==> src/rtl/mc_control_fsm_pkg.sv <==
// Shared constants for the multicycle control unit: opcodes, state encoding,
// datapath select codes and the bundled control-word type.
package mc_control_fsm_pkg;

  localparam logic [6:0] OP_LOAD      = 7'b0000011;
  localparam logic [6:0] OP_STORE     = 7'b0100011;
  localparam logic [6:0] OP_ARITH     = 7'b0110011;
  localparam logic [6:0] OP_ARITH_IMM = 7'b0010011;
  localparam logic [6:0] OP_BRANCH    = 7'b1100011;
  localparam logic [6:0] OP_JAL       = 7'b1101111;
  localparam logic [6:0] OP_JALR      = 7'b1100111;
  localparam logic [6:0] OP_ECALL     = 7'b1110011;

  typedef enum logic [2:0] {
    ST_IF, ST_ID, ST_EX, ST_BR, ST_MEM, ST_WB, ST_HALT
  } state_t;

  localparam logic [1:0] SRC_A_PC    = 2'b00;
  localparam logic [1:0] SRC_A_OLDPC = 2'b01;
  localparam logic [1:0] SRC_A_RS1   = 2'b10;

  localparam logic [1:0] SRC_B_RS2  = 2'b00;
  localparam logic [1:0] SRC_B_FOUR = 2'b01;
  localparam logic [1:0] SRC_B_IMM  = 2'b10;

  localparam logic [1:0] ALU_ADD    = 2'b00;
  localparam logic [1:0] ALU_BRANCH = 2'b01;
  localparam logic [1:0] ALU_FUNCT  = 2'b10;

  localparam logic PC_SRC_ALU    = 1'b0;
  localparam logic PC_SRC_ALUOUT = 1'b1;

  localparam logic [1:0] WB_ALUOUT = 2'b00;
  localparam logic [1:0] WB_MDR    = 2'b01;
  localparam logic [1:0] WB_PC     = 2'b10;

  typedef struct packed {
    logic       pc_write;
    logic       ir_write;
    logic       aluout_write;
    logic       mem_read;
    logic       mem_write;
    logic       i_or_d;
    logic       reg_write;
    logic [1:0] alu_src_a;
    logic [1:0] alu_src_b;
    logic [1:0] alu_op;
    logic       pc_source;
    logic [1:0] wb_sel;
    logic       is_ecall;
    logic       instr_done;
    logic       halted;
    logic       illegal;
  } ctrl_t;

endpackage

==> src/rtl/mc_opcode_class.sv <==
// Combinational opcode classifier; exactly one output is high for any opcode.
module mc_opcode_class
  import mc_control_fsm_pkg::*;
(
  input  logic [6:0] opcode,
  output logic       arith,
  output logic       arith_imm,
  output logic       load,
  output logic       store,
  output logic       branch,
  output logic       jal,
  output logic       jalr,
  output logic       ecall,
  output logic       illegal
);

  always_comb begin
    arith     = 1'b0;
    arith_imm = 1'b0;
    load      = 1'b0;
    store     = 1'b0;
    branch    = 1'b0;
    jal       = 1'b0;
    jalr      = 1'b0;
    ecall     = 1'b0;
    illegal   = 1'b0;
    case (opcode)
      OP_ARITH:     arith     = 1'b1;
      OP_ARITH_IMM: arith_imm = 1'b1;
      OP_LOAD:      load      = 1'b1;
      OP_STORE:     store     = 1'b1;
      OP_BRANCH:    branch    = 1'b1;
      OP_JAL:       jal       = 1'b1;
      OP_JALR:      jalr      = 1'b1;
      OP_ECALL:     ecall     = 1'b1;
      default:      illegal   = 1'b1;
    endcase
  end

endmodule

==> src/rtl/mc_control_fsm.sv <==
// Multicycle control FSM: state register plus a decode of state, opcode and
// the memory/branch handshakes into the datapath control word.
module mc_control_fsm
  import mc_control_fsm_pkg::*;
(
  input  logic       clk,
  input  logic       reset_n,
  input  logic [6:0] opcode,
  input  logic       alu_bcond,
  input  logic       mem_ready,
  input  logic       halt_req,
  output logic       pc_write,
  output logic       ir_write,
  output logic       aluout_write,
  output logic       mem_read,
  output logic       mem_write,
  output logic       i_or_d,
  output logic       reg_write,
  output logic [1:0] alu_src_a,
  output logic [1:0] alu_src_b,
  output logic [1:0] alu_op,
  output logic       pc_source,
  output logic [1:0] wb_sel,
  output logic       is_ecall,
  output logic       instr_done,
  output logic       halted,
  output logic       illegal
);

  state_t state, next_state;
  logic   halt_illegal;
  ctrl_t  ctrl, ctrl_out;
  logic   c_arith, c_arith_imm, c_load, c_store, c_branch;
  logic   c_jal, c_jalr, c_ecall, c_illegal;

  mc_opcode_class u_opcode_class (
    .opcode    (opcode),
    .arith     (c_arith),
    .arith_imm (c_arith_imm),
    .load      (c_load),
    .store     (c_store),
    .branch    (c_branch),
    .jal       (c_jal),
    .jalr      (c_jalr),
    .ecall     (c_ecall),
    .illegal   (c_illegal)
  );

  always_ff @(posedge clk or negedge reset_n) begin
    if (!reset_n) begin
      state        <= ST_IF;
      halt_illegal <= 1'b0;
    end else begin
      state <= next_state;
      if (state == ST_ID && c_illegal)
        halt_illegal <= 1'b1;
    end
  end

  always_comb begin
    ctrl       = '0;
    next_state = state;
    case (state)
      ST_IF: begin
        ctrl.mem_read  = 1'b1;
        ctrl.alu_src_a = SRC_A_PC;
        ctrl.alu_src_b = SRC_B_FOUR;
        ctrl.alu_op    = ALU_ADD;
        if (mem_ready) begin
          ctrl.ir_write  = 1'b1;
          ctrl.pc_write  = 1'b1;
          ctrl.pc_source = PC_SRC_ALU;
          next_state     = ST_ID;
        end
      end
      ST_ID: begin
        // Branch/JAL target is precomputed here into ALUOut.
        ctrl.alu_src_a    = SRC_A_OLDPC;
        ctrl.alu_src_b    = SRC_B_IMM;
        ctrl.alu_op       = ALU_ADD;
        ctrl.aluout_write = 1'b1;
        if (c_ecall) begin
          ctrl.is_ecall = 1'b1;
          next_state    = halt_req ? ST_HALT : ST_IF;
        end else if (c_branch) begin
          next_state = ST_BR;
        end else if (c_illegal) begin
          next_state = ST_HALT;
        end else begin
          next_state = ST_EX;
        end
      end
      ST_EX: begin
        if (c_arith || c_arith_imm) begin
          ctrl.alu_src_a    = SRC_A_RS1;
          ctrl.alu_src_b    = c_arith ? SRC_B_RS2 : SRC_B_IMM;
          ctrl.alu_op       = ALU_FUNCT;
          ctrl.aluout_write = 1'b1;
          next_state        = ST_WB;
        end else if (c_load || c_store) begin
          ctrl.alu_src_a    = SRC_A_RS1;
          ctrl.alu_src_b    = SRC_B_IMM;
          ctrl.alu_op       = ALU_ADD;
          ctrl.aluout_write = 1'b1;
          next_state        = ST_MEM;
        end else if (c_jal) begin
          ctrl.reg_write = 1'b1;
          ctrl.wb_sel    = WB_PC;
          ctrl.pc_write  = 1'b1;
          ctrl.pc_source = PC_SRC_ALUOUT;
          next_state     = ST_IF;
        end else if (c_jalr) begin
          ctrl.alu_src_a = SRC_A_RS1;
          ctrl.alu_src_b = SRC_B_IMM;
          ctrl.alu_op    = ALU_ADD;
          ctrl.reg_write = 1'b1;
          ctrl.wb_sel    = WB_PC;
          ctrl.pc_write  = 1'b1;
          ctrl.pc_source = PC_SRC_ALU;
          next_state     = ST_IF;
        end else begin
          next_state = ST_IF;
        end
      end
      ST_BR: begin
        ctrl.alu_src_a = SRC_A_RS1;
        ctrl.alu_src_b = SRC_B_RS2;
        ctrl.alu_op    = ALU_BRANCH;
        ctrl.pc_write  = alu_bcond;
        ctrl.pc_source = PC_SRC_ALUOUT;
        next_state     = ST_IF;
      end
      ST_MEM: begin
        // Request lines depend only on state and the held opcode, so they
        // stay constant for the whole wait.
        ctrl.i_or_d    = 1'b1;
        ctrl.mem_read  = c_load;
        ctrl.mem_write = c_store;
        if (mem_ready)
          next_state = c_load ? ST_WB : ST_IF;
      end
      ST_WB: begin
        ctrl.reg_write = 1'b1;
        ctrl.wb_sel    = c_load ? WB_MDR : WB_ALUOUT;
        next_state     = ST_IF;
      end
      ST_HALT: begin
        ctrl.halted  = 1'b1;
        ctrl.illegal = halt_illegal;
      end
      default: next_state = ST_IF;
    endcase
    ctrl.instr_done = (state != ST_IF) && (next_state == ST_IF);
  end

  // Gating on reset_n itself drops any request in the very cycle reset asserts.
  assign ctrl_out = reset_n ? ctrl : '0;

  assign pc_write     = ctrl_out.pc_write;
  assign ir_write     = ctrl_out.ir_write;
  assign aluout_write = ctrl_out.aluout_write;
  assign mem_read     = ctrl_out.mem_read;
  assign mem_write    = ctrl_out.mem_write;
  assign i_or_d       = ctrl_out.i_or_d;
  assign reg_write    = ctrl_out.reg_write;
  assign alu_src_a    = ctrl_out.alu_src_a;
  assign alu_src_b    = ctrl_out.alu_src_b;
  assign alu_op       = ctrl_out.alu_op;
  assign pc_source    = ctrl_out.pc_source;
  assign wb_sel       = ctrl_out.wb_sel;
  assign is_ecall     = ctrl_out.is_ecall;
  assign instr_done   = ctrl_out.instr_done;
  assign halted       = ctrl_out.halted;
  assign illegal      = ctrl_out.illegal;

endmodule

==> config.mk <==
export PLATFORM = ihp-sg13g2
export DESIGN_NAME = mc_control_fsm
export DESIGN_NICKNAME = d
export VERILOG_FILES = /design/src/rtl/mc_control_fsm_pkg.sv /design/src/rtl/mc_opcode_class.sv /design/src/rtl/mc_control_fsm.sv
export SDC_FILE = /design/constraint.sdc
export NUM_CORES = 1
export LEC_CHECK = 0
export ABC_AREA = 1
export BUFFER_PORTS_ARGS = -buffer_cell sg13g2_buf_2
export CAP_MARGIN = 20
export CORE_AREA = 24 24 87 90
export CTS_CLUSTER_DIAMETER = 50
export DETAILED_ROUTE_END_ITERATION = 8
export DIE_AREA = 0 0 111 114
export GPL_ROUTABILITY_DRIVEN = 0
export HOLD_SLACK_MARGIN = 0.12
export PLACE_DENSITY_LB_ADDON = 0.12
export SYNTH_ARGS = -nofsm -noshare
export SYNTH_HDL_FRONTEND = slang
export SYNTH_SLANG_ARGS = --single-unit
export TNS_END_PERCENT = 30
==> constraint.sdc <==
create_clock -name clk -period 1.9 [get_ports clk]
set_input_delay 0.57 -clock clk [delete_from_list [all_inputs] [get_ports clk]]
set_output_delay 0.57 -clock clk [all_outputs]
set_load 0.05 [all_outputs]
=== Word-level counts from Yosys, hierarchy flattened ===
Index checks and enable logic that the tools add are counted.

* Register bits after elaboration: 4
* Bits of input ports: 12

* Eq/ne operators: 14
* Multiplexer cells: 51
* Reduce and logical (&&, ||, !) cells: 8

{| class="wikitable"
|+ Operator list
! kind !! count
|-
| 3-bit 2-to-1 mux || 12
|-
| 7-bit equality test, second input constant || 4
|-
| 6-bit one-hot mux with 4 select lines || 1
|-
| 1-bit 2-to-1 mux || 22
|-
| 20-bit 2-to-1 mux || 1
|-
| 6-bit 2-to-1 mux || 3
|-
| 3-bit one-hot mux with 5 select lines || 1
|-
| 7-bit by 6-bit equality test with 1-bit output, second input constant || 2
|-
| 10-bit 2-to-1 mux || 1
|-
| 3-bit equality test, second input constant || 3
|-
| 2-bit 2-to-1 mux || 4
|-
| 1-bit one-hot mux with 2 select lines || 4
|-
| 8-bit OR reduction || 1
|-
| 7-bit by 2-bit equality test with 1-bit output, second input constant || 1
|-
| 7-bit by 5-bit equality test with 1-bit output, second input constant || 1
|-
| 3-bit by 2-bit equality test with 1-bit output, second input constant || 2
|-
| 3-bit zero test || 2
|-
| 2-bit one-hot mux with 2 select lines || 1
|-
| 3-bit by 1-bit equality test with 1-bit output, second input constant || 1
|-
| 1-bit one-hot mux with 3 select lines || 1
|-
| 3-bit nonzero test || 1
|-
| 1-bit logical AND || 2
|-
| 1-bit logical OR || 2
|}

=== Logic depth before layout (Yosys ltp) ===
Gate-level depths: netlist (run 1).

* Depth after elaboration: 9
* Gate-level depth with buffers: 9
* Depth with buffers taken out: 9

=== Modules after synthesis ===
Synthesis (run 1) repeated with hierarchy kept, for this count alone.

* Cell total of the unflattened synthesis: 101
* Area total of the unflattened synthesis: 1019.7 sq um

{| class="wikitable"
|+ By module, submodules not included
! module !! times used !! cells each !! area an instance (sq um) !! sequential area each (sq um)
|-
| mc_control_fsm || 1 || 78 || 823.7 || 196.0
|-
| mc_opcode_class || 1 || 23 || 196.0 || 0.0
|}

=== Worst setup path after synthesis (run 1) ===
No wires, ideal clock.

* Kind: input to output
* Start point: input reset_n
* End point: output pc_write
* Arrival time: 1792 ps
* Required time: 1330 ps
* Path slack: -462 ps
* Stages: 4
* Buffers on the path: 0
* Cell sequence: inv_1 -> nor4_1 -> a21oi_1 -> nand2_1

* Word-level cells in the longest chain between the ends: 1

{| class="wikitable"
|+ RTL lines
! element !! RTL line !! RTL
|-
| start: declaration || mc_control_fsm.sv:7 || <nowiki>input logic reset_n,</nowiki>
|-
| 20-bit 2-to-1 mux || mc_control_fsm.sv:157 || <nowiki>assign ctrl_out = reset_n ? ctrl : '0;</nowiki>
|-
| end: declaration || mc_control_fsm.sv:12 || <nowiki>output logic pc_write,</nowiki>
|}

No other way between the ends.

=== Final worst setup path (run 1) ===
* Start point: input opcode[2]
* End point: output instr_done

* Word-level cells in the longest chain between the ends: 9

{| class="wikitable"
|+ RTL lines
! element !! RTL line !! RTL
|-
| start: declaration || mc_control_fsm.sv:8 || <nowiki>input logic [6:0] opcode,</nowiki>
|-
| 7-bit by 6-bit equality test with 1-bit output (tied with other cells) || mc_opcode_class.sv:27 || <nowiki>case (opcode)</nowiki>
|-
| 8-bit OR reduction (no source line) or 1-bit 2-to-1 mux (tied branches) || - ||
|-
| 3-bit 2-to-1 mux or 1-bit logical OR (tied branches) || mc_control_fsm.sv:87, mc_control_fsm.sv:100 ||
|-
| 3-bit 2-to-1 mux, on equally long branches || mc_control_fsm.sv:85, mc_control_fsm.sv:100 ||
|-
| 3-bit 2-to-1 mux, on equally long branches || mc_control_fsm.sv:82, mc_control_fsm.sv:94 ||
|-
| 3-bit one-hot mux with 5 select lines * || mc_control_fsm.sv:63 || <nowiki>case (state)</nowiki>
|-
| net next_state[2] || mc_control_fsm.sv:30 || <nowiki>state_t state, next_state;</nowiki>
|-
| 3-bit zero test * || mc_control_fsm.sv:153 || <nowiki>ctrl.instr_done = (state != ST_IF) && (next_state == ST_IF);</nowiki>
|-
| 1-bit logical AND * || mc_control_fsm.sv:153 ||
|-
| 20-bit 2-to-1 mux * || mc_control_fsm.sv:157 ||
|-
| end: declaration || mc_control_fsm.sv:25 || <nowiki>output logic instr_done,</nowiki>
|}

The timed path passes the listed nets; every way through them passes the cells marked *.

==> flow_summary_export.csv, run 1 <==
group,metric,value,unit
route,drt-pass1-iter-count,4,
worst_setup_path,cp-start-kind,"input pin",
logic_synthesis,syn_area_per_cell,10.33,sq um
timing,drv_slew,0,
placed_design,dp_hpwl,2.580,mm
placed_design,pre_cts_slack,-0.02808,ns
worst_setup_path,cp_num_buf_inv,3,
global_routing,antenna_found_initial,0,
worst_setup_path,crit_path_max_fanout,3,
route,wl_metal2,1.725,mm
route,metal4_length,13,microns
finish,final_nets,159,
worst_setup_path,max_stage_delay,0.17,ns
timing,fin_ws,0.03016,ns
floorplan,ios,32,
global_routing,grt_max_degree,7,
power,totalPowerFinal,606.9,uW
power,power.density,358.9,nW/um^2
worst_setup_path,endpoint_kind,"output pin",
route,drcViolationCount,0,
worst_hold_path,hold_end,"halt_illegal",
route,vias_per_cell,4.772,
logic_synthesis,netlist_top_cells_area,"dfrbpq_1, nand2_1, inv_1",
timing,fmax,534.8,MHz
global_routing,grt_pass1_vias,740,
logic_synthesis,synth_seq_area_share,20.61,%
floorplan,initial_core_util,25.00,%
placed_design,io_buffers,31,
worst_setup_path,crit_chain,"buf_16 > inv_8 > nand2_2 > nor3_2 > nand3_1 > nand2_2 > nand2_2 > nand2_2 > nor2b_2 > buf_8",
power,leakage,142.8,nW
logic_synthesis,synth.net_count,104,
route,wl_metal3,1.205,mm
logic_synthesis,ys_seq_elements,4,
logic_synthesis,synth_top_area_cell,"dfrbpq_1",
timing,clock_skew,0.003452,ns
timing,hold_viol,0,
finish,drive_gt1_share,42.76,%
logic_synthesis,synth_top_area_share,20.61,%
floorplan,num_rows,16,
route,drt-total-wl,2.944,mm
timing,setup_tns,0,ns
timing,tightest_slew,0.2431,ns
timing,setup_viol_count_final,0,
route,wire_per_inst,20.30,microns
finish,seq_area,196.0,sq um
worst_setup_path,cp_top_family,"simple AND/OR/NAND/NOR gates",
finish,multi_input_area,665.9,sq um
finish,n_antenna_cell,0,
floorplan,dieArea,12650,sq um
worst_hold_path,hp-class,"reg2reg",
worst_setup_path,r2r.worst_path.cells,6,
logic_synthesis,synth_cells,92,
worst_setup_path,timing.rr.end,"state[2]",
status,status,"finished clean",
timing,drv_fanout,0,
run,cap_violations,0,
worst_setup_path,cp.arrival,1.30,ns
logic_synthesis,ys_warn_count,1,
worst_setup_path,r2r_start,"state[0]",
route,highest_layer,"Metal4",
worst_setup_path,worstPathRequired,1.33,ns
worst_hold_path,hold_start,"halt_illegal",
clock_network,clk_latency,0.14,ns
worst_setup_path,crit_type,"in2out",
logic_synthesis,syn_area,950.7,sq um
worst_setup_path,cp_slowest_cell,"nand3_1",
floorplan,coreArea,3803,sq um
finish,fin_area,1691,sq um
floorplan,die_w,111,microns
clock_network,numCtsBuffers,3,
logic_synthesis,synth.distinct_cells,20,
route,drt-initial-drc-count,36,
finish,area_delta_synth_final,77.86,%
clock_network,cts_sinks,4,
clock_network,h-tree-depth,1,
logic_synthesis,ys_top_cells_by_count,"inv_1, nand2_1, nand3_1, nor2_1, nor3_1",
clock_network,cts-root-buf,"buf_2",
timing,min_period,1.870,ns
global_routing,grt_pass1_wl,4.514,mm
clock_network,path_clk_slew,0.03,ns
finish,fin_util,44.47,%
worst_setup_path,path_common_cell,"nand2_2",
finish,fill_cells,258,
worst_hold_path,holdPathStages,2,
logic_synthesis,synth_ff_type,"dfrbpq_1",
global_routing,grt-ovfl-total,0,
floorplan,n_tap_cell,0,
power,ir_drop,2.095,mV
timing,slew_headroom,90.30,%
global_routing,track_usage,3.262,%
route,detail-route-antenna-nets,0,
clock_network,cts.path.max_buffers,2,
timing,rsz0062_at_grt,"true",
worst_setup_path,ff2ff_setup_slack,1.00,ns
placed_design,post_dp_cell_area,1422,sq um
route,num_vias,692,
timing,finalCritPeriodShare,98.41,%
clock_network,cts_tree,"done",
floorplan,die_height,114,microns
[stage by stage]
step / cells / hold slack (ns)
after floorplan: 92 / 0.2661
after global placement: 141 / 0.2889
after detailed placement: 141 / 0.2877
after CTS: 144 / 0.2911
after global routing: 145 / 0.3118
final: 145 / 0.2907
[sequential cells by signal (all words and copies together) (netlist names)]
register	cells
halt_illegal	1
state	3
[where the power goes]
group	switching, mW	internal [mW]
logic	0.240	0.145
registers	0.0206	0.148
clock network	0.0226	0.0308
[how the worst max path moves through the flow]
stage / start / to / slack (ns) / depth (start not counted)
floorplan: reset_n / pc_source / -0.04 / 4
global placement: opcode[0] / instr_done / -0.03 / 9
detailed placement: opcode[0] / instr_done / -0.03 / 9
CTS: opcode[0] / instr_done / 0.004 / 9
global route: opcode[2] / instr_done / -0.06 / 10
finish: opcode[2] / instr_done / 0.03 / 10
[repair_timing]
item | 4_1_cts | 5_1_grt
setup buffers | 0 | 2
resized for setup | 3 | 25
pin swaps | 0 | 6
setup endpoints to repair | 2 | 11
hold buffers | 0 | 0
[worst register-to-register path, stage delays in order (launching register included)]
cell      delay [ns]
dfrbpq_1        0.23
nand3_1         0.22
nor2b_2         0.12
nand2_1         0.08
nand3_1         0.04
nor2b_1         0.05
nand2_2         0.04
[cell usage in the layout, fill, tap and decap left out, types with 4 or more instances in the layout]
| cell | netlist | routed |
|---|---|---|
| inv_1 | 15 | 14 |
| nor2_2 | 4 | 5 |
| buf_2 | 0 | 21 |
| buf_4 | 0 | 6 |
| nand2_2 | 6 | 9 |
| dfrbpq_1 | 4 | 4 |
| buf_1 | 0 | 17 |
| nor3_1 | 9 | 8 |
| inv_4 | 4 | 4 |
| nand3_1 | 9 | 9 |
| nand2_1 | 15 | 12 |
| buf_8 | 0 | 7 |
| nor2_1 | 9 | 8 |
[layer usage]
layer	track usage [%]	up-vias
Metal2	8.831	285
Metal1	-	403
Metal5	0	-
Metal4	0	0
Metal3	4.774	4
[cell type report]
class	count	share of cell area [%]
Timing Repair Buffer	50	37.23
Clock buffer	3	1.609
Sequential cell	4	11.59
Inverter	20	10.19
Multi-Input combinational cell	68	39.38
[logic make-up (layout without fill, tap and decap cells)]
logic type      after synthesis  in the layout  share of synthesized area (%)
buf+inv                      20             73                          13.93
simple gates                 64             64                          61.64
compound gates                4              4                          3.817
flops                         4              4                          20.61
(Power assumes the default switching activity.)
==> run 2: changes to the inputs <==
--- a/config.mk
+++ b/config.mk
@@ -13,6 +13,7 @@
 export DETAILED_ROUTE_END_ITERATION = 8
 export DIE_AREA = 0 0 111 114
 export GPL_ROUTABILITY_DRIVEN = 0
+export GPL_TIMING_DRIVEN = 0
 export HOLD_SLACK_MARGIN = 0.12
 export PLACE_DENSITY_LB_ADDON = 0.12
 export SYNTH_ARGS = -nofsm -noshare
==> run 2 against run 1 <==
Cell count decreased by 9.0%. First-iteration DRC count increased by 42%. Critical path depth shrank 1. Critical endpoint unchanged. Largest power group unchanged. Highest routed layer is now Metal3.
==> flow_summary_export.csv, run 2 (synthesis gave the netlist of run 1 again) <==
group,metric,value,unit
status,status,"finished clean",
finish,largest_register_ffs,3,
timing,finalCritPeriodShare,99.37,%
finish,seq_area,196.0,sq um
floorplan,die_height,114,microns
timing,fmax,529.6,MHz
floorplan,ios,32,
worst_setup_path,crit_path_max_fanout,4,
route,vias_per_cell,5.053,
timing,rsz0062_at_grt,"true",
global_routing,antenna_found_initial,0,
worst_setup_path,cp_slowest_cell,"nor2b_2",
clock_network,path_clk_slew,0.03,ns
floorplan,die_w,111,microns
finish,fin_area,1550,sq um
timing,holdWs,0.2898,ns
timing,tightest_slew,0.2484,ns
route,drt-total-wl,2.940,mm
finish,final_common_cell,"buf_2",
finish,multi_input_area,669.5,sq um
global_routing,grt_pass1_wl,4.377,mm
placed_design,post_dp_cell_area,1283,sq um
clock_network,clk_latency,0.14,ns
placed_design,dp_hpwl,2.540,mm
timing,drv_fanout,0,
floorplan,coreArea,3803,sq um
worst_setup_path,ff2ff_setup_slack,0.94,ns
finish,drive_gt1_share,48.48,%
clock_network,h-tree-depth,1,
worst_setup_path,crit_type,"in2out",
placed_design,io_buffers,31,
timing,setup_tns,0,ns
worst_setup_path,crit_chain,"buf_16 > nand2_2 > inv_2 > nand2_2 > nor2_2 > nor2_2 > nor4_2 > nor2b_2 > buf_8",
worst_setup_path,cp-start-kind,"input pin",
global_routing,metal2_usage,7.944,%
route,detail-route-antenna-nets,0,
route,drt-pass1-iter-count,4,
power,power.density,381.5,nW/um^2
route,wire_per_inst,22.27,microns
clock_network,postCtsHoldBufs,0,
worst_setup_path,endpoint_kind,"output pin",
finish,fill_cells,268,
timing,slew_headroom,90.09,%
floorplan,dieArea,12650,sq um
clock_network,cts_tree,"done",
clock_network,cts-root-buf,"buf_2",
worst_setup_path,cp.arrival,1.32,ns
global_routing,grt-ovfl-total,0,
worst_setup_path,max_stage_delay,0.14,ns
global_routing,top_usage_layer,"Metal2",
placed_design,pre_cts_slack,-0.2034,ns
power,ir_drop,2.761,mV
floorplan,num_rows,16,
route,drt-initial-drc-count,51,
timing,setup_viol_count_final,0,
global_routing,grt_use_metal3,5.058,%
timing,min_period,1.888,ns
floorplan,initial_core_util,25.00,%
run,cap_violations,0,
clock_network,cts_sinks,4,
timing,clock_skew,0.0006191,ns
timing,drv_slew,0,
clock_network,numCtsBuffers,3,
timing,hold_viol,0,
worst_setup_path,worstPathRequired,1.33,ns
finish,regMostFlops,"state",
global_routing,grt_max_degree,9,
route,num_vias,667,
global_routing,grt.metal4_usage,0,%
finish,n_antenna_cell,0,
power,leakage,149.5,nW
finish,top_regs,"state: 3 flops, halt_illegal: 1 flops",
worst_setup_path,cp_num_buf_inv,3,
timing,fin_ws,0.01195,ns
global_routing,grt_pass1_vias,713,
finish,area_delta_synth_final,62.98,%
finish,final_nets,146,
worst_setup_path,cp_top_family,"simple AND/OR/NAND/NOR gates",
floorplan,n_tap_cell,0,
route,drcViolationCount,0,
global_routing,track_usage,3.155,%
worst_hold_path,hp-class,"reg2reg",
finish,final_cell_mix,"buf_2, inv_1, nand2_1",
clock_network,cts.path.max_buffers,2,
run 2: layer usage:
metal,routed length [microns],share of wire (%)
Metal5,0,0
Metal4,0,0
Metal3,1212,41
Metal2,1727,59
run 2: worst paths after layout:
path / start / endpoint / depth (start not counted)
max: opcode[1] / instr_done / 9
min: halt_illegal / halt_illegal / 2
max reg2reg: state[2] / state[2] / 6
min reg2reg: halt_illegal / halt_illegal / 2
max in group asynchronous: reset_n / halt_illegal / 2
min in group asynchronous: reset_n / state[2] / 1
run 2: worst reg2reg max path, stage by stage (launching register included):
cell,delay [ns]
dfrbpq_1,0.23
inv_4,0.05
nand3_1,0.23
a21oi_1,0.12
nand2_1,0.09
nor2b_1,0.10
nand2_2,0.04
run 2: timing repair:
| item | in CTS | in global routing |
|---|---|---|
| setup buffers | 3 | 2 |
| endpoints found under the setup margin | 15 | 12 |
| gates resized for setup | 9 | 17 |
| pin swaps | 3 | 7 |
| hold endpoints to repair | 0 | 0 |
run 2: report_power, final:
group          switching, mW  internal (mW)  total, mW
Clock                 0.0207         0.0308     0.0516
Combinational          0.236          0.133      0.369
Sequential            0.0219          0.148      0.170
Total                  0.279          0.312      0.591
run 2: stage by stage:
step           util, %  cells  power, mW
2_1_floorplan        -     92     0.4057
3_3_place_gp     33.54    123     0.5006
3_5_place_dp     33.73    124     0.5037
4_1_cts          36.55    130     0.5731
5_1_grt          40.74    132     0.6298
6_report         40.74    132     0.5911
run 2: area by class of cell:
| cell class | count | share of cell area [%] |
|---|---|---|
| timing repair buffer | 37 | 31.62 |
| clock buffer | 3 | 1.756 |
| inverter | 20 | 10.77 |
| sequential | 4 | 12.65 |
| multi-input combinational | 68 | 43.21 |
